File: src/rtl/mem_access_pkg.sv
// mem_access_pkg: opcodes, FSM states, byte-enable constants and opcode helpers for mem_access
package mem_access_pkg;
  typedef enum logic [3:0] {
    OP_NOP, OP_ADD, OP_LB, OP_LBU, OP_LH, OP_LHU, OP_LW, OP_SB, OP_SH, OP_SW
  } opcode_t;
  typedef enum logic [1:0] {IDLE, REQ, RDATA, DONE} mem_state_t;
  localparam logic [3:0] BE_BYTE = 4'b0001;
  localparam logic [3:0] BE_HALF = 4'b0011;
  localparam logic [3:0] BE_WORD = 4'b1111;
  function automatic logic is_load(opcode_t op);
    return op inside {OP_LB, OP_LBU, OP_LH, OP_LHU, OP_LW};
  endfunction
  function automatic logic is_store(opcode_t op);
    return op inside {OP_SB, OP_SH, OP_SW};
  endfunction
  function automatic logic is_byte(opcode_t op);
    return op inside {OP_LB, OP_LBU, OP_SB};
  endfunction
  function automatic logic is_half(opcode_t op);
    return op inside {OP_LH, OP_LHU, OP_SH};
  endfunction
  function automatic logic [3:0] byte_enable(opcode_t op, logic [1:0] a);
    return is_byte(op) ? BE_BYTE << a : is_half(op) ? BE_HALF << {a[1], 1'b0} : BE_WORD;
  endfunction
endpackage

File: src/rtl/mem_access_if.sv
// mem_access_if: 32-bit Avalon-style data bus between the load/store unit and data memory
interface mem_access_if;
  logic [31:0] address;
  logic        read;
  logic        write;
  logic [3:0]  byteenable;
  logic [31:0] writedata;
  logic        waitrequest;
  logic [31:0] readdata;
  modport master(output address, read, write, byteenable, writedata, input waitrequest, readdata);
  modport slave(input address, read, write, byteenable, writedata, output waitrequest, readdata);
endinterface

File: src/rtl/mem_access_load_align.sv
// load_align: selects the addressed byte/half lane of readdata and sign- or zero-extends it
module load_align
  import mem_access_pkg::*;
(
  input  logic [31:0] readdata,
  input  logic [1:0]  ea,
  input  opcode_t     opcode,
  output logic [31:0] result
);
  logic [7:0]  b;
  logic [15:0] h;
  // lane select followed by extension chosen by the load opcode
  always_comb begin
    b = readdata[{ea, 3'b000} +: 8];
    h = ea[1] ? readdata[31:16] : readdata[15:0];
    result = opcode == OP_LB  ? {{24{b[7]}}, b} :
             opcode == OP_LBU ? {24'h0, b} :
             opcode == OP_LH  ? {{16{h[15]}}, h} :
             opcode == OP_LHU ? {16'h0, h} :
             opcode == OP_LW  ? readdata : '0;
  end
endmodule

File: src/rtl/mem_access.sv
// mem_access: load/store unit issuing one Avalon transaction per LB/LBU/LH/LHU/LW/SB/SH/SW; MEM_ACCESS_ALIGN_CHECK_EN enables misalignment errors
module mem_access
  import mem_access_pkg::*;
(
  input  logic        clk,
  input  logic        reset,
  input  logic        start_i,
  input  opcode_t     opcode_i,
  input  logic [31:0] effective_address_i,
  input  logic [31:0] rt_i,
  output logic        busy_o,
  output logic        done_o,
  output logic [31:0] load_data_o,
  output logic        addr_error_o,
  mem_access_if.master bus
);
  mem_state_t  state, state_n;
  opcode_t     op_q;
  logic [31:0] ea_q, rt_q, ld_q, ld_ext;
  logic        err_q, go, mis;
  assign go = start_i && (is_load(opcode_i) || is_store(opcode_i));
`ifdef MEM_ACCESS_ALIGN_CHECK_EN
  assign mis = (is_half(opcode_i) && effective_address_i[0]) ||
               (opcode_i inside {OP_LW, OP_SW} && |effective_address_i[1:0]);
`else
  assign mis = 1'b0;
`endif
  load_align u_align (.readdata(bus.readdata), .ea(ea_q[1:0]), .opcode(op_q), .result(ld_ext));
  // state register
  always_ff @(posedge clk)
    if (reset) state <= IDLE;
    else state <= state_n;
  // next state: misaligned requests skip the bus and finish immediately
  always_comb begin
    state_n = state;
    case (state)
      IDLE:    state_n = go ? (mis ? DONE : REQ) : IDLE;
      REQ:     state_n = bus.waitrequest ? REQ : is_load(op_q) ? RDATA : DONE;
      RDATA:   state_n = DONE;
      default: state_n = IDLE;
    endcase
  end
  // request capture in IDLE, aligned load result capture in RDATA
  always_ff @(posedge clk)
    if (reset) begin
      op_q  <= OP_NOP;
      ea_q  <= '0;
      rt_q  <= '0;
      ld_q  <= '0;
      err_q <= 1'b0;
    end else if (state == IDLE && go) begin
      op_q  <= opcode_i;
      ea_q  <= effective_address_i;
      rt_q  <= rt_i;
      ld_q  <= '0;
      err_q <= mis;
    end else if (state == RDATA) ld_q <= ld_ext;
  // outputs decoded from state; bus signals are held constant for the whole REQ phase
  always_comb begin
    busy_o         = state != IDLE;
    done_o         = state == DONE;
    load_data_o    = state == DONE ? ld_q : '0;
    addr_error_o   = state == DONE && err_q;
    bus.read       = state == REQ && is_load(op_q);
    bus.write      = state == REQ && is_store(op_q);
    bus.address    = state == REQ ? {ea_q[31:2], 2'b00} : '0;
    bus.byteenable = state == REQ ? byte_enable(op_q, ea_q[1:0]) : '0;
    bus.writedata  = !bus.write ? '0 : is_byte(op_q) ? {4{rt_q[7:0]}} :
                     is_half(op_q) ? {2{rt_q[15:0]}} : rt_q;
  end
endmodule

File: src/flat_wrapper.sv
// flat-port wrapper written by rule: the top's interface ports become plain ports
module mem_access_flat import mem_access_pkg::*;
  (clk, reset, start_i, opcode_i, effective_address_i, rt_i, busy_o, done_o, load_data_o, addr_error_o, bus_address, bus_read, bus_write, bus_byteenable, bus_writedata, bus_waitrequest, bus_readdata);
  mem_access_if bus_i ();
  input  logic clk;
  input  logic reset;
  input  logic start_i;
  input  opcode_t opcode_i;
  input  logic [31:0] effective_address_i;
  input  logic [31:0] rt_i;
  output logic busy_o;
  output logic done_o;
  output logic [31:0] load_data_o;
  output logic addr_error_o;
  output wire logic [$bits(bus_i.address)-1:0] bus_address;
  output wire logic [$bits(bus_i.read)-1:0] bus_read;
  output wire logic [$bits(bus_i.write)-1:0] bus_write;
  output wire logic [$bits(bus_i.byteenable)-1:0] bus_byteenable;
  output wire logic [$bits(bus_i.writedata)-1:0] bus_writedata;
  input wire logic [$bits(bus_i.waitrequest)-1:0] bus_waitrequest;
  input wire logic [$bits(bus_i.readdata)-1:0] bus_readdata;
  assign bus_address = bus_i.address;
  assign bus_read = bus_i.read;
  assign bus_write = bus_i.write;
  assign bus_byteenable = bus_i.byteenable;
  assign bus_writedata = bus_i.writedata;
  assign bus_i.waitrequest = bus_waitrequest;
  assign bus_i.readdata = bus_readdata;
  mem_access u_core (.clk(clk), .reset(reset), .start_i(start_i), .opcode_i(opcode_i), .effective_address_i(effective_address_i), .rt_i(rt_i), .busy_o(busy_o), .done_o(done_o), .load_data_o(load_data_o), .addr_error_o(addr_error_o), .bus(bus_i));
endmodule
File: config.mk
export PLATFORM = ihp-sg13g2
export DESIGN_NAME = mem_access_flat
export DESIGN_NICKNAME = d
export VERILOG_FILES = /design/src/rtl/mem_access_pkg.sv /design/src/rtl/mem_access_if.sv /design/src/rtl/mem_access_load_align.sv /design/src/rtl/mem_access.sv /design/src/flat_wrapper.sv
export SDC_FILE = /design/constraint.sdc
export NUM_CORES = 1
export LEC_CHECK = 0
export ABC_AREA = 1
export BUFFER_PORTS_ARGS = -buffer_cell sg13g2_buf_4
export CAP_MARGIN = 30
export CORE_ASPECT_RATIO = 1.2
export CORE_MARGIN = 25
export CORE_UTILIZATION = 33
export DETAILED_ROUTE_END_ITERATION = 6
export SLEW_MARGIN = 25
export SYNTH_ARGS = -nofsm -noshare
export SYNTH_HDL_FRONTEND = slang
export SYNTH_HIERARCHICAL = 1
export SYNTH_SLANG_ARGS = --single-unit
File: constraint.sdc
create_clock -name clk -period 1.2 [get_ports clk]
set_input_delay 0.12 -clock clk [delete_from_list [all_inputs] [get_ports clk]]
set_output_delay 0.12 -clock clk [all_outputs]
set_load 0.005 [all_outputs]
### After elaboration in Yosys (flattened, before gate mapping)

Index checks and enable logic that the tools add are counted.

| word-level totals | value |
|---|---|
| flip-flop bits (word level) | 102 |
| input bits | 104 |

| cells by class | value |
|---|---|
| eq/ne operators | 19 |
| shifts and indexed selects | 3 |
| mux-type cells | 18 |
| reduce and logical (&&, ||, !) cells | 14 |

Operators by type and width:

| operator | count |
|---|---|
| 2-to-1 mux 32 bit | 10 |
| == test 4 x 3 -> 1 bit (second input constant) | 8 |
| variable part select 32 x 6 -> 8 bit | 1 |
| == test 4 x 2 -> 1 bit (second input constant) | 4 |
| == test 4 bit (second input constant) | 4 |
| 2-to-1 mux 16 bit | 1 |
| 2-to-1 mux 4 bit | 3 |
| nonzero test 3 bit | 4 |
| nonzero test 5 bit | 2 |
| one-hot mux 2 bit (3 select lines) | 1 |
| == test 2 bit (second input constant) | 2 |
| logical AND 1 bit | 4 |
| left shift 1 x 2 -> 4 bit (first input constant) | 1 |
| left shift 2 x 2 -> 4 bit (first input constant) | 1 |
| == test 2 x 1 -> 1 bit (second input constant) | 1 |
| logical NOT 2 bit | 1 |
| 2-to-1 mux 1 bit | 2 |
| 2-to-1 mux 2 bit | 1 |
| nonzero test 2 bit | 1 |
| OR reduction 2 bit | 1 |
| logical OR 1 bit | 1 |

### Depth between registers and ports, before layout

Gate-level depths: netlist of run 1.

| depth | value |
|---|---|
| word-level depth | 6 |
| mapped depth | 11 |

### Modules after synthesis

Netlist of run 1, hierarchy kept.

Modules (own cells, without submodules):

| module | times used | cells an instance | area each (µm²) | seq. area each (µm²) |
|---|---|---|---|---|
| mem_access | 1 | 661 | 9,612.4 | 4,996.9 |
| load_align | 1 | 141 | 1,295.5 | 0.0 |

### Worst setup path before layout of run 1

OpenSTA, ideal clock, no wires.

| path | value |
|---|---|
| kind | register to register |
| start point | reg u_core.op_q[2] |
| end point | reg u_core.ld_q[20] |
| setup time | 0.124 ns |
| arrival time | 0.952 ns |
| slack | 0.124 ns |
| cell stages (with the launch flop) | 9 |
| path buffers | 2 |
| clock period less this slack | 1.076 ns |
| cells stage by stage | dfrbpq_1 -> nand3b_1 -> inv_4 -> nand3_1 -> buf_4 -> buf_16 -> nand3_1 -> nand2_1 -> a21oi_1 |

| between the ends | value |
|---|---|
| word-level cells in the longest chain between the ends | 6 |

RTL lines:

| element | line | source |
|---|---|---|
| start: declaration | mem_access.sv:18 | `opcode_t op_q;` |
| start signal: assignment | mem_access.sv:52 | `op_q <= opcode_i;` |
| == test 4 x 3 -> 1 bit | mem_access_load_align.sv:20 | `opcode == OP_LW ? readdata : '0;` |
| 2-to-1 mux 32 bit | mem_access_load_align.sv:20 |  |
| 2-to-1 mux 32 bit | mem_access_load_align.sv:19 | `opcode == OP_LHU ? {16'h0, h} :` |
| 2-to-1 mux 32 bit | mem_access_load_align.sv:18 | `opcode == OP_LH ? {{16{h[15]}}, h} :` |
| 2-to-1 mux 32 bit | mem_access_load_align.sv:17 | `opcode == OP_LBU ? {24'h0, b} :` |
| 2-to-1 mux 32 bit (*) | mem_access_load_align.sv:16 | `result = opcode == OP_LB ? {{24{b[7]}}, b} :` |
| via u_core.ld_ext[20] | mem_access.sv:19 | `logic [31:0] ea_q, rt_q, ld_q, ld_ext;` |
| end signal: assignment | mem_access.sv:57 | `end else if (state == RDATA) ld_q <= ld_ext;` |
| end: declaration | mem_access.sv:19 |  |

Mark *: on every way through the listed nets, which the timed path passes. The rest lies on a longest branch.
A chain may end at the register's enable or synchronous reset.

### Worst setup path after layout of run 1

| path | value |
|---|---|
| start point | reg u_core.op_q[1] |
| end point | out bus_writedata[24] |

| between the ends | value |
|---|---|
| word-level cells in the longest chain between the ends | 5 |

RTL lines:

| element | line | source |
|---|---|---|
| == test 4 x 3 -> 1 bit or == test 4 bit (tied branches) | mem_access_pkg.sv:20, mem_access_pkg.sv:14 |  |
| nonzero test 3 bit | mem_access_pkg.sv:20 | `return op inside {OP_LH, OP_LHU, OP_SH};` |
| 2-to-1 mux 32 bit | mem_access.sv:69 | `is_half(op_q) ? {2{rt_q[15:0]}} : rt_q;` |
| 2-to-1 mux 32 bit | mem_access.sv:68 | `bus.writedata = !bus.write ? '0 : is_byte(op_q) ? {4{rt_q[7:0]}} :` |
| 2-to-1 mux 32 bit (*) | mem_access.sv:68 |  |
| end: declaration | flat_wrapper.sv:19 | `output wire logic [$bits(bus_i.writedata)-1:0] bus_writedata;` |

Every way passes the cells marked *; elsewhere a longest branch is shown, timed or not.

==> summary.md, run 1 <==
| Metric | Value |
|---|---|
| Worst Max-Slew Pin Slew | `175.5 ps` |
| Post-Syn Area | `10910 um^2` |
| Worst hold slack | `18.13 ps` |
| Status | `complete, but fails checks` |
| Final hold viol count | `0` |
| Critical path's slowest cell | `dfrbpq_2` |
| TAP cells | `0` |
| WHS Endpoint | `u_core/rt_q[26]` |
| Num CTS Buffers | `17` |
| Synth top area share | `0.4581` |
| Reg2Reg Setup Slack | `40 ps` |
| GR peak layer | `Metal2` |
| Global Route Metal4 Usage | `0` |
| GR Util All Layers | `0.07825` |
| Layout cell share with drive strength beyond 1 | `0.3700` |
| R2r endpoint | `u_core/ld_q[24]` |
| Max Freq | `710.9 MHz` |
| Initial detailed-routing violation count | `344` |
| Synth cell types | `28` |
| Worst R2R Start | `u_core/op_q[3]` |
| Cells after Synth | `802` |
| Post-Route Setup TNS | `-5911 ps` |
| Crit-path cells | `inv_8, nor2_2, nand2_2, buf_8, nor2b_2, a21oi_2, nor2_2, nor2_2, nor2_2, buf_4` |
| # IOs | `209` |
| Clock latency on the worst-skew pair | `300 ps` |
| DRT Pass-1 Iters | `4` |
| Crit start category | `register` |
| Relative slew slack | `0.9300` |
| Input/output buffers | `205` |
| Area grow syn2layout | `65.92%` |
| Crit Path Max Fanout | `5` |
| WP data arrival | `1290 ps` |
| Die Y | `249.2 um` |
| Reg clk slew, reported paths | `30 ps` |
| Vias in the first global route | `6783` |
| Max-fanout violation count | `1` |
| Top cells by area, synth | `dfrbpq_1, nand2_1, nor2_1` |
| FILL cells | `1812` |
| H-tree depth | `4` |
| Worst hold stages | `3` |
| # rows | `52` |
| Reg2reg path depth | `10` |
| Util after Layout | `0.5576` |
| Critical path type | `reg -> out` |
| Warnings, synthesis | `5` |
| Initial antenna violation count | `0` |
| Clock buffer depth | `2` |
| Post-route ant nets | `0` |
| Overflow after GRT | `0` |
| Synth area leader | `dfrbpq_1` |
| Minimum clock period | `1407 ps` |
| Vias | `6263` |
| Hold wc startpoint | `rt_i[26]` |
| Multi-input logic area | `5539 um^2` |
| Die ar. | `53810 um^2` |
| VDD IR max | `6805 uV` |
| Antenna Diode Count | `0` |
| CTS sink count | `102` |
| Period utilization | `1.172` |
| Failing checks | `max-fanout violations, negative setup slack` |
| CP max stage delay | `250 ps` |
| Drt drc | `0` |
| Pin count of the biggest net entering global routing | `17` |
| Slew Viols, Final | `0` |
| Final RePlAce weighted congestion | `0.5535` |
| Die X | `216.0 um` |
| Post-layout nets | `1361` |
| Vias per inst | `4.951` |
| First-pass GRT wire length | `47020 um` |
| Sequential cell area | `5006 um^2` |
| Maxcap violations | `0` |
| Post-synthesis register bit count | `102` |
| Pwr dens | `545.8 nW/um^2` |
| Synth Flop Type | `dfrbpq_1` |
| Initial Util | `0.3361` |
| Metal3 GRT Util | `0.1216` |
| Post-DP HPWL | `25140 um` |
| Final setup violating endpoints | `45` |
| Hold crit path type | `in -> reg` |
| LEAKAGE | `1057 nW` |
| CP most frequent cell | `nor2_2` |
| CTS tree | `done` |
| Crit. End Element | `output port` |
| Drt total wl | `31480 um` |
| CTS Root Cell | `buf_8` |
| Routed WL per cell | `24.89 um` |
| WP data required | `1080 ps` |
| Worst Skew | `2.936 ps` |
| Setup ws final | `-206.7 ps` |
| Sequential share of the synthesized area | `0.4581` |
| Metal2 Use GR | `0.1990` |
| Syn avg cell area | `13.60 um^2` |
| Core ar. | `32460 um^2` |
| RSZ-0062 raised after global routing | `yes` |
-- synthesized netlist by cell type (2+ instances only) --
library cell and instances:
nand3_1 33, buf_8 5, nor2_2 14, nor3_1 73, nor2_1 144, a21oi_1 53, inv_4 6, nor2b_1 79
nand2_1 163, nand2_2 6, dfrbpq_1 102, buf_4 6, inv_1 32, a22oi_1 8, nand3b_1 7, and2_1 2
buf_1 32, inv_2 5, mux2_1 7, buf_2 13, o21ai_1 4, nand2b_1 2
-- power breakdown --
group / internal, mW / total, mW / switching, mW
logic: 0.945 / 1.78 / 0.830
clock network: 2.02 / 3.08 / 1.06
registers: 4.92 / 5.03 / 0.107
-- worst max-delay path by stage --
| stage | start | cells past startpoint | slack [ps] | endpoint |
|---|---|---|---|---|
| floorplan | u_core/op_q[2] | 8 | 120 | u_core/ld_q[20] |
| global placement | u_core/op_q[1] | 8 | 5 | u_core/ld_q[1] |
| detailed placement | u_core/op_q[1] | 9 | -20 | u_core/ld_q[18] |
| CTS | u_core/op_q[2] | 11 | -210 | bus_writedata[19] |
| global route | u_core/op_q[2] | 9 | -300 | bus_writedata[31] |
| finish | u_core/op_q[1] | 10 | -210 | bus_writedata[24] |
-- critical path: cells and delay by family, from the launching register on --
family,cells,cell delay [ps]
simple gates,6,440
flops,1,250
buf+inv,3,250
compound gates,1,40
-- layout make-up --
| cell class | count | share of cell area |
|---|---|---|
| clock buffers | 17 | 0.04140 |
| clock inverters | 10 | 0.003008 |
| inverters | 44 | 0.01835 |
| multi-input cells | 597 | 0.3061 |
| flip-flops and latches | 102 | 0.2766 |
| tie cells | 105 | 0.04211 |
| repair buffers | 390 | 0.3125 |
-- sequential cells by signal, summed over array words and instances, names as in the netlist --
name          count
u_core/rt_q      32
u_core/ea_q      32
u_core/op_q       4
u_core/state      2
u_core/ld_q      32
-- metrics by stage --
stage / worst slack, ps / area (um^2) / total power [mW] / cells
3_3_place_gp: 5.249 / 15230 / 6.433 / 1175
5_1_grt: -302.2 / 18100 / 10.25 / 1265
6_report: -206.7 / 18100 / 9.879 / 1265
4_1_cts: -209.9 / 17300 / 9.774 / 1258
3_5_place_dp: -23.39 / 15230 / 6.447 / 1175
2_1_floorplan: 123.7 / 11660 / 5.782 / 905
-- timing repair --
| item | in CTS | in global routing |
|---|---|---|
| setup buffers | 15 | 9 |
| gates resized for setup | 93 | 132 |
| hold buffers | 42 | 1 |
| endpoints found under the hold margin | 44 | 1 |
| pin swaps | 15 | 42 |
| endpoints found under the setup margin | 104 | 138 |
-- kinds of logic after synthesis --
logic type | count (synthesis) | share of synthesized area
buffers and inverters | 101 | 0.08200
muxes | 7 | 0.01164
other | 2 | 0.001331
and+or+nand+nor | 524 | 0.3904
DFF | 102 | 0.4581
AOI/OAI and AO/OA | 66 | 0.05653
-- layer usage --
layer / routed length [um] / part of all wire
Metal2: 17270 / 0.55
Metal3: 13720 / 0.44
Metal4: 493 / 0.016
Metal5: 0 / 0
-- cells in the final DEF (no fill, tap or decap), types with 40 or more instances in the layout --
cell type and count:
nand2_2 60, dfrbpq_1 97, nor2_1 140, buf_4 213, buf_1 68, nor2b_2 46
nand2_1 109, inv_1 40, nor3_1 70, tiehi 102, dlygate4sd3_1 43
Note: power is estimated with default switching activity, not from simulation.
==> inputs of run 2 (changes only) <==
--- a/config.mk
+++ b/config.mk
@@ -5,7 +5,7 @@
 export SDC_FILE = /design/constraint.sdc
 export NUM_CORES = 1
 export LEC_CHECK = 0
-export ABC_AREA = 1
+export ABC_AREA = 0
 export BUFFER_PORTS_ARGS = -buffer_cell sg13g2_buf_4
 export CAP_MARGIN = 30
 export CORE_ASPECT_RATIO = 1.2
==> summary.md, run 2 <==
| Metric | Value |
|---|---|
| Post-layout nets | `1357 (-0.29%)` |
| CTS Root Cell | `buf_8` |
| First-pass GRT wire length | `48480 um (+3.1%)` |
| Most numerous cell in the Yosys netlist | `nand2_1` |
| Top cells by area, synth | `dfrbpq_1, nand2_1, a21oi_1` |
| Input/output buffers | `205 (unchanged)` |
| Warnings, synthesis | `5 (unchanged)` |
| Internal power | `7.708 mW (-2.2%)` |
| Pin count of the biggest net entering global routing | `17 (unchanged)` |
| Post-route ant nets | `0 (unchanged)` |
| FILL cells | `1990 (+9.8%)` |
| Die Y | `255.8 um (+2.6%)` |
| CTS sink count | `102 (unchanged)` |
| Initial detailed-routing violation count | `300 (-13%)` |
| Cell family with most CP delay | `simple AND/OR/NAND/NOR gates` |
| Max-fanout violation count | `1 (unchanged)` |
| Vias | `6477 (+3.4%)` |
| VDD IR max | `33010 uV (+390%)` |
| Clock buffer depth | `2 (unchanged)` |
| Worst path bufs/invs | `2 (-1)` |
| Final RePlAce weighted congestion | `0.5710 (+3.2%)` |
| Reg clk slew, reported paths | `30 ps (about the same)` |
| Drt drc | `0 (unchanged)` |
| Cells after Synth | `791 (-1.4%)` |
| Pwr dens | `511.2 nW/um^2 (-6.3%)` |
| Synth area leader | `dfrbpq_1` |
| H-tree depth | `4 (unchanged)` |
| Critical path's slowest cell | `a221oi_1` |
| Simple-gate area share of the yosys netlist | `0.2874 (-0.1030)` |
| Place WS | `-29.82 ps (-6.428 ps)` |
| GR Util All Layers | `0.07718 (-0.001076)` |
| Comb power frac | `0.165 (-0.015)` |
| Core ar. | `34880 um^2 (+7.5%)` |
| WP data arrival | `1310 ps (+20 ps)` |
| RSZ-0062 raised after global routing | `yes` |
| Initial antenna violation count | `0 (unchanged)` |
| Crit start category | `register` |
| Setup ws final | `-225.7 ps (-18.96 ps)` |
| Period utilization | `1.188 (+0.01580)` |
| Final setup violating endpoints | `95 (+110%)` |
| Synth top area share | `0.4292 (-0.02891)` |
| Multi-input logic area | `5668 um^2 (+2.3%)` |
| Worst Max-Slew Pin Slew | `248.6 ps (+73.13 ps)` |
| Sequential cell area | `5008 um^2 (about the same)` |
| Minimum clock period | `1426 ps (+18.96 ps)` |
| Slew Viols, Final | `0 (unchanged)` |
| Drt total wl | `33350 um (+5.9%)` |
| Maxcap violations | `0 (unchanged)` |
| CTS tree | `done` |
| Synth Flop Type | `dfrbpq_1` |
| Crit Path Max Fanout | `4 (-1)` |
| Routed WL per cell | `26.45 um (+6.3%)` |
| Synth cell types | `37 (+32%)` |
| Post-DP HPWL | `26110 um (+3.9%)` |
| Worst Skew | `2.581 ps (-0.3548 ps)` |
| Layout cell share with drive strength beyond 1 | `0.3204 (-0.04958)` |
| Clock latency on the worst-skew pair | `300 ps (about the same)` |
| Worst hold slack | `27.15 ps (+9.020 ps)` |
| Status | `complete, but fails checks` |
| LEAKAGE | `1183 nW (+12%)` |
| DRT Pass-1 Iters | `4 (unchanged)` |
| # IOs | `209 (unchanged)` |
| Crit-path cells | `buf_8, nand3b_1, nand3_1, nand2_2, a221oi_1, buf_4` |
| Vias per inst | `5.136 (+3.7%)` |
| Hold crit path type | `in -> reg` |
| Combinational family with the most area after synthesis | `simple AND/OR/NAND/NOR gates` |
| CP max stage delay | `250 ps (about the same)` |
| Die X | `221.5 um (+2.5%)` |
| Switching Fraction | `0.1917 (-0.01002)` |
| Syn avg cell area | `14.72 um^2 (+8.2%)` |
| Non-filler instance count after layout | `1261 (-0.32%)` |
| Overflow after GRT | `0 (unchanged)` |
| Die ar. | `56640 um^2 (+5.3%)` |
| # rows | `54 (+3.8%)` |
| Antenna Diode Count | `0 (unchanged)` |
| WP data required | `1080 ps (about the same)` |
| Post-Syn Area | `11640 um^2 (+6.7%)` |
| Max Freq | `701.4 MHz (-1.3%)` |
| Commonest cells after routing, fill and taps aside | `nand2_1, buf_4, tiehi` |
| XOR/XNOR share of the synthesized area | `0 (unchanged)` |
| Commonest non-fill, non-tap cell in the layout | `nand2_1` |
| Clock power share | `0.323 (+0.011)` |
| TAP cells | `0 (unchanged)` |
| Area grow syn2layout | `60.26%` |
| Failing checks | `max-fanout violations, negative setup slack` |
| Initial Util | `0.3338 (-0.002290)` |
| Final hold viol count | `0 (unchanged)` |
| Post-route cell area | `18660 um^2 (+3.1%)` |
| Vias in the first global route | `6689 (-1.4%)` |
| Biggest regs | `u_core/ea_q (32), u_core/ld_q (32), u_core/rt_q (32)` |
| Crit. End Element | `output port` |
| Placed insts | `1140 (-3.0%)` |
| Switch Pwr | `1.829 mW (-8.2%)` |
| Seq pwr share | `0.512 (+0.003)` |
| Mux share of post-synthesis cell area | `0.01886 (+0.007213)` |
| Critical path type | `reg -> out` |
| Post-synthesis register bit count | `102 (unchanged)` |
| Sequential share of the synthesized area | `0.4292 (-0.02891)` |
| Num CTS Buffers | `17 (unchanged)` |
| Compound-cell area share of the yosys netlist | `0.1613 (+0.1047)` |
| Most frequent cells after synthesis | `nand2_1, a21oi_1, dfrbpq_1` |
| Placed cell area | `15460 um^2 (+1.5%)` |
| Relative slew slack | `0.9008 (-0.02917)` |
-- run 2: cell types whose count changed after synthesis, sizes merged, moves of 10 or more --
cell    previous run  this run
nor3              73         9
and2               2        73
a221oi             0        10
o21ai              4        19
a21oi             53       137
buf               57        75
nor2             158        19
nand2            169       251
nand3             33        20
nor2b             79        19
inv               44         7
-- run 2: area by class of cell --
class / count / area share
Clock inverter: 10 / 0.002917
Tie cell: 105 / 0.04084
Sequential cell: 102 / 0.2684
Clock buffer: 17 / 0.04016
Multi-Input combinational cell: 605 / 0.3038
Inverter: 7 / 0.002723
Timing Repair Buffer: 415 / 0.3412
-- run 2: routing by layer --
layer	wire length [um]	GRT usage	vias up
Metal4	777	0.001549	2
Metal2	17730	0.1910	2828
Metal5	20	0	-
Metal1	-	-	3515
Metal3	14820	0.1230	132
-- run 2: cells by family (layout without fill, tap and decap cells) --
kind of cell	after synthesis	after routing
AOI/OAI and AO/OA	183	183
buffers and inverters	82	449
DFF	102	102
muxes	11	11
other	2	105
and+or+nand+nor	411	411
-- run 2: worst min-delay path: stages --
cell	delay [ps]
buf_4	60
nand2_1	40
a21oi_1	60
-- run 2: worst paths after layout --
check / from / endpoint / slack (ps) / depth (start not counted)
worst max-delay path: u_core/op_q[1] / bus_byteenable[2] / -230 / 6
worst min-delay path: opcode_i[2] / u_core/op_q[2] / 30 / 3
worst max register to register: u_core/ea_q[0] / u_core/ld_q[16] / 70 / 8
worst min register to register: u_core/ld_q[13] / u_core/ld_q[13] / 290 / 2
-- run 2: timing repair --
item,4_1_cts,5_1_grt
hold endpoints to repair,63,2
setup buffers,13,17
hold buffers,63,2
gates resized for setup,68,88
pin swaps,20,32
endpoints found under the setup margin,102,167
-- run 2: power by group through the flow --
stage          Clock (mW)  Sequential [mW]  Combinational [mW]
4_1_cts              3.17             4.88                1.42
6_report             3.08             4.88                1.57
2_1_floorplan           0             4.89               0.746
3_3_place_gp            0             4.92                1.19
5_1_grt              3.28             4.89                1.70
3_5_place_dp            0             4.92                1.20
-- run 2: stage by stage --
stage	total power [mW]	setup TNS [ps]	utilization
2_1_floorplan	5.640	0	-
3_3_place_gp	6.110	-81.67	0.4431
3_5_place_dp	6.120	-36.11	0.4431
4_1_cts	9.475	-9832	0.5124
5_1_grt	9.878	-16530	0.5350
6_report	9.539	-7902	0.5350
==> inputs of run 3 (changes only) <==
--- a/config.mk
+++ b/config.mk
@@ -8,10 +8,13 @@
 export ABC_AREA = 0
 export BUFFER_PORTS_ARGS = -buffer_cell sg13g2_buf_4
 export CAP_MARGIN = 30
+export CELL_PAD_IN_SITES_DETAIL_PLACEMENT = 2
+export CELL_PAD_IN_SITES_GLOBAL_PLACEMENT = 2
 export CORE_ASPECT_RATIO = 1.2
 export CORE_MARGIN = 25
 export CORE_UTILIZATION = 33
 export DETAILED_ROUTE_END_ITERATION = 6
+export PLACE_DENSITY_LB_ADDON = 0.1
 export SLEW_MARGIN = 25
 export SYNTH_ARGS = -nofsm -noshare
 export SYNTH_HDL_FRONTEND = slang
==> constraint.sdc (replaced) <==
create_clock -name clk -period 1.6 [get_ports clk]
set_input_delay 0.16 -clock clk [delete_from_list [all_inputs] [get_ports clk]]
set_output_delay 0.16 -clock clk [all_outputs]
set_load 0.005 [all_outputs]
==> summary.md, run 3 (synthesis results as in run 2) <==
| Metric | Value |
|---|---|
| Die ar. | `56640 um^2 (unchanged)` |
| CTS tree | `done` |
| WP data arrival | `1350 ps (+40 ps)` |
| VDD IR max | `16050 uV (-51%)` |
| Biggest regs | `u_core/ea_q (32), u_core/ld_q (32), u_core/rt_q (32)` |
| Relative slew slack | `0.8669 (-0.03393)` |
| Initial Util | `0.3338 (unchanged)` |
| Initial detailed-routing violation count | `294 (-2.0%)` |
| TAP cells | `0 (unchanged)` |
| Util after Layout | `0.4631 (-0.07184)` |
| Place WS | `200.2 ps (+230.0 ps)` |
| Layout cell share with drive strength beyond 1 | `0.2679 (-0.05251)` |
| Clock latency on the worst-skew pair | `300 ps (about the same)` |
| Routed WL per cell | `30.09 um (+14%)` |
| CTS sink count | `102 (unchanged)` |
| LEAKAGE | `1239 nW (+4.8%)` |
| Die X | `221.5 um (unchanged)` |
| Slew Viols, Final | `0 (unchanged)` |
| CP max stage delay | `220 ps (-30 ps)` |
| Crit-path cells | `buf_8, buf_2, nand3b_1, nand3_1, nand2_2, a221oi_1, buf_4` |
| Failing checks | `max-fanout violations` |
| Num CTS Buffers | `17 (unchanged)` |
| Critical path's slowest cell | `dfrbpq_2` |
| Die Y | `255.8 um (unchanged)` |
| Period utilization | `0.9465` |
| Post-DP HPWL | `29120 um (+12%)` |
| Worst setup path endpoint | `bus_byteenable[0]` |
| Pin count of the biggest net entering global routing | `17 (unchanged)` |
| H-tree depth | `4 (unchanged)` |
| Maxcap violations | `0 (unchanged)` |
| FILL cells | `2370 (+19%)` |
| Max Freq | `660.3 MHz` |
| Post-layout nets | `1257 (-7.4%)` |
| Max-fanout violation count | `1 (unchanged)` |
| Antenna Diode Count | `0 (unchanged)` |
| Pwr dens | `425.5 nW/um^2 (-17%)` |
| Vias in the first global route | `6841 (+2.3%)` |
| First-pass GRT wire length | `51940 um (+7.1%)` |
| Core ar. | `34880 um^2 (unchanged)` |
| Hold wc startpoint | `reset` |
| # IOs | `209 (unchanged)` |
| Reg2Reg Setup Slack | `250 ps (+180 ps)` |
| Commonest non-fill, non-tap cell in the layout | `nand2_1` |
| R2r endpoint | `u_core/ld_q[4]` |
| Crit. Startpoint | `u_core/op_q[2]` |
| Overflow after GRT | `0 (unchanged)` |
| Reg clk slew, reported paths | `30 ps (about the same)` |
| CTS Root Cell | `buf_8` |
| Area grow syn2layout | `38.74%` |
| Worst hold slack | `24.31 ps (-2.839 ps)` |
| Drt total wl | `34940 um (+4.8%)` |
| Critical path type | `reg -> out` |
| Vias | `6137 (-5.2%)` |
| Hold crit path type | `in -> reg` |
| # rows | `54 (unchanged)` |
| Initial antenna violation count | `0 (unchanged)` |
| Worst R2R Start | `u_core/ea_q[0]` |
| Clock buffer depth | `2 (unchanged)` |
| Final RePlAce weighted congestion | `0.5615 (-1.7%)` |
| Final setup violating endpoints | `0 (-100%)` |
| Input/output buffers | `205 (unchanged)` |
| Crit. End Element | `output port` |
| Commonest cells after routing, fill and taps aside | `nand2_1, buf_4, a21oi_1` |
| Status | `complete, but fails checks` |
| Vias per inst | `5.286 (+2.9%)` |
| Minimum clock period | `1514 ps` |
| Drt drc | `0 (unchanged)` |
| Final hold viol count | `0 (unchanged)` |
| Worst Skew | `6.163 ps (+3.582 ps)` |
| Worst Max-Slew Pin Slew | `333.7 ps (+85.09 ps)` |
| Reg2reg path depth | `7 (-1)` |
| Crit Path Max Fanout | `6 (+2)` |
| Setup ws final | `85.63 ps (+311.3 ps)` |
| Post-route ant nets | `0 (unchanged)` |
| WP data required | `1440 ps (+360 ps)` |
| DRT Pass-1 Iters | `4 (unchanged)` |
| Crit start category | `register` |
| GR Util All Layers | `0.08288 (+0.005700)` |
[run 3: cell types whose count changed in the layout (fill, tap and decap cells not counted), moves of 9 or more]
cell           delta
dlygate4sd3_1    -56
buf_8            -55
buf_4            +24
a21oi_1          +13
a21oi_2          -13
buf_2            -13
and2_1           +10
and2_2           -10
buf_1             +9
buf_16            -9
[run 3: critical path: cells and delay by family (launching register included)]
family	cells	cell delay [ps]
AOI/OAI and AO/OA	1	200
DFF	1	220
buffers and inverters	3	340
and+or+nand+nor	3	300
[run 3: worst min path at each step]
stage / endpoint / slack (ps) / cells past startpoint
5_1_grt: u_core/ea_q[14] / 2 / 3
4_1_cts: u_core/rt_q[19] / 0.1 / 3
3_3_place_gp: u_core/ld_q[14] / 280 / 2
2_1_floorplan: u_core/rt_q[10] / 260 / 2
6_report: u_core/ea_q[14] / 20 / 2
3_5_place_dp: u_core/ld_q[2] / 290 / 2
[run 3: per-layer routing]
layer	wire length, um	global-route usage	share of wire
Metal4	184	0.0005421	0.0053
Metal5	0	0	0
Metal3	14890	0.1265	0.43
Metal2	19870	0.2132	0.57
[run 3: through the flow]
stage / power, mW / std cells / instance area [um^2] / setup TNS [ps]
finish: 6.873 / 1161 / 16150 / 0
global route: 7.130 / 1161 / 16150 / -1.793
CTS: 6.924 / 1156 / 15970 / 0
detailed placement: 4.534 / 1120 / 15000 / 0
global placement: 4.520 / 1120 / 15000 / 0
floorplan: 4.230 / 894 / 12390 / 0
[run 3: final cells by class]
class	instances	area (um^2)	share of cell area
clock inverter	10	54.43	0.003370
tie	105	762.0	0.04718
multi-input combinational	605	5498	0.3403
inverter	7	43.55	0.002696
timing repair buffer	315	4042	0.2503
clock buffer	17	749.3	0.04639
sequential	102	5004	0.3098
[run 3: what timing repair did]
item	4_1_cts	5_1_grt
pin swaps	4	7
cloned	0	0
endpoints found under the hold margin	7	2
endpoints found under the setup margin	48	46
setup buffers	2	3
hold buffers	7	2
gates resized for setup	10	22
[run 3: where the power goes]
part	switching, mW	internal (mW)
sequential	0.0598	3.60
combinational	0.478	0.397
clock	0.815	1.52
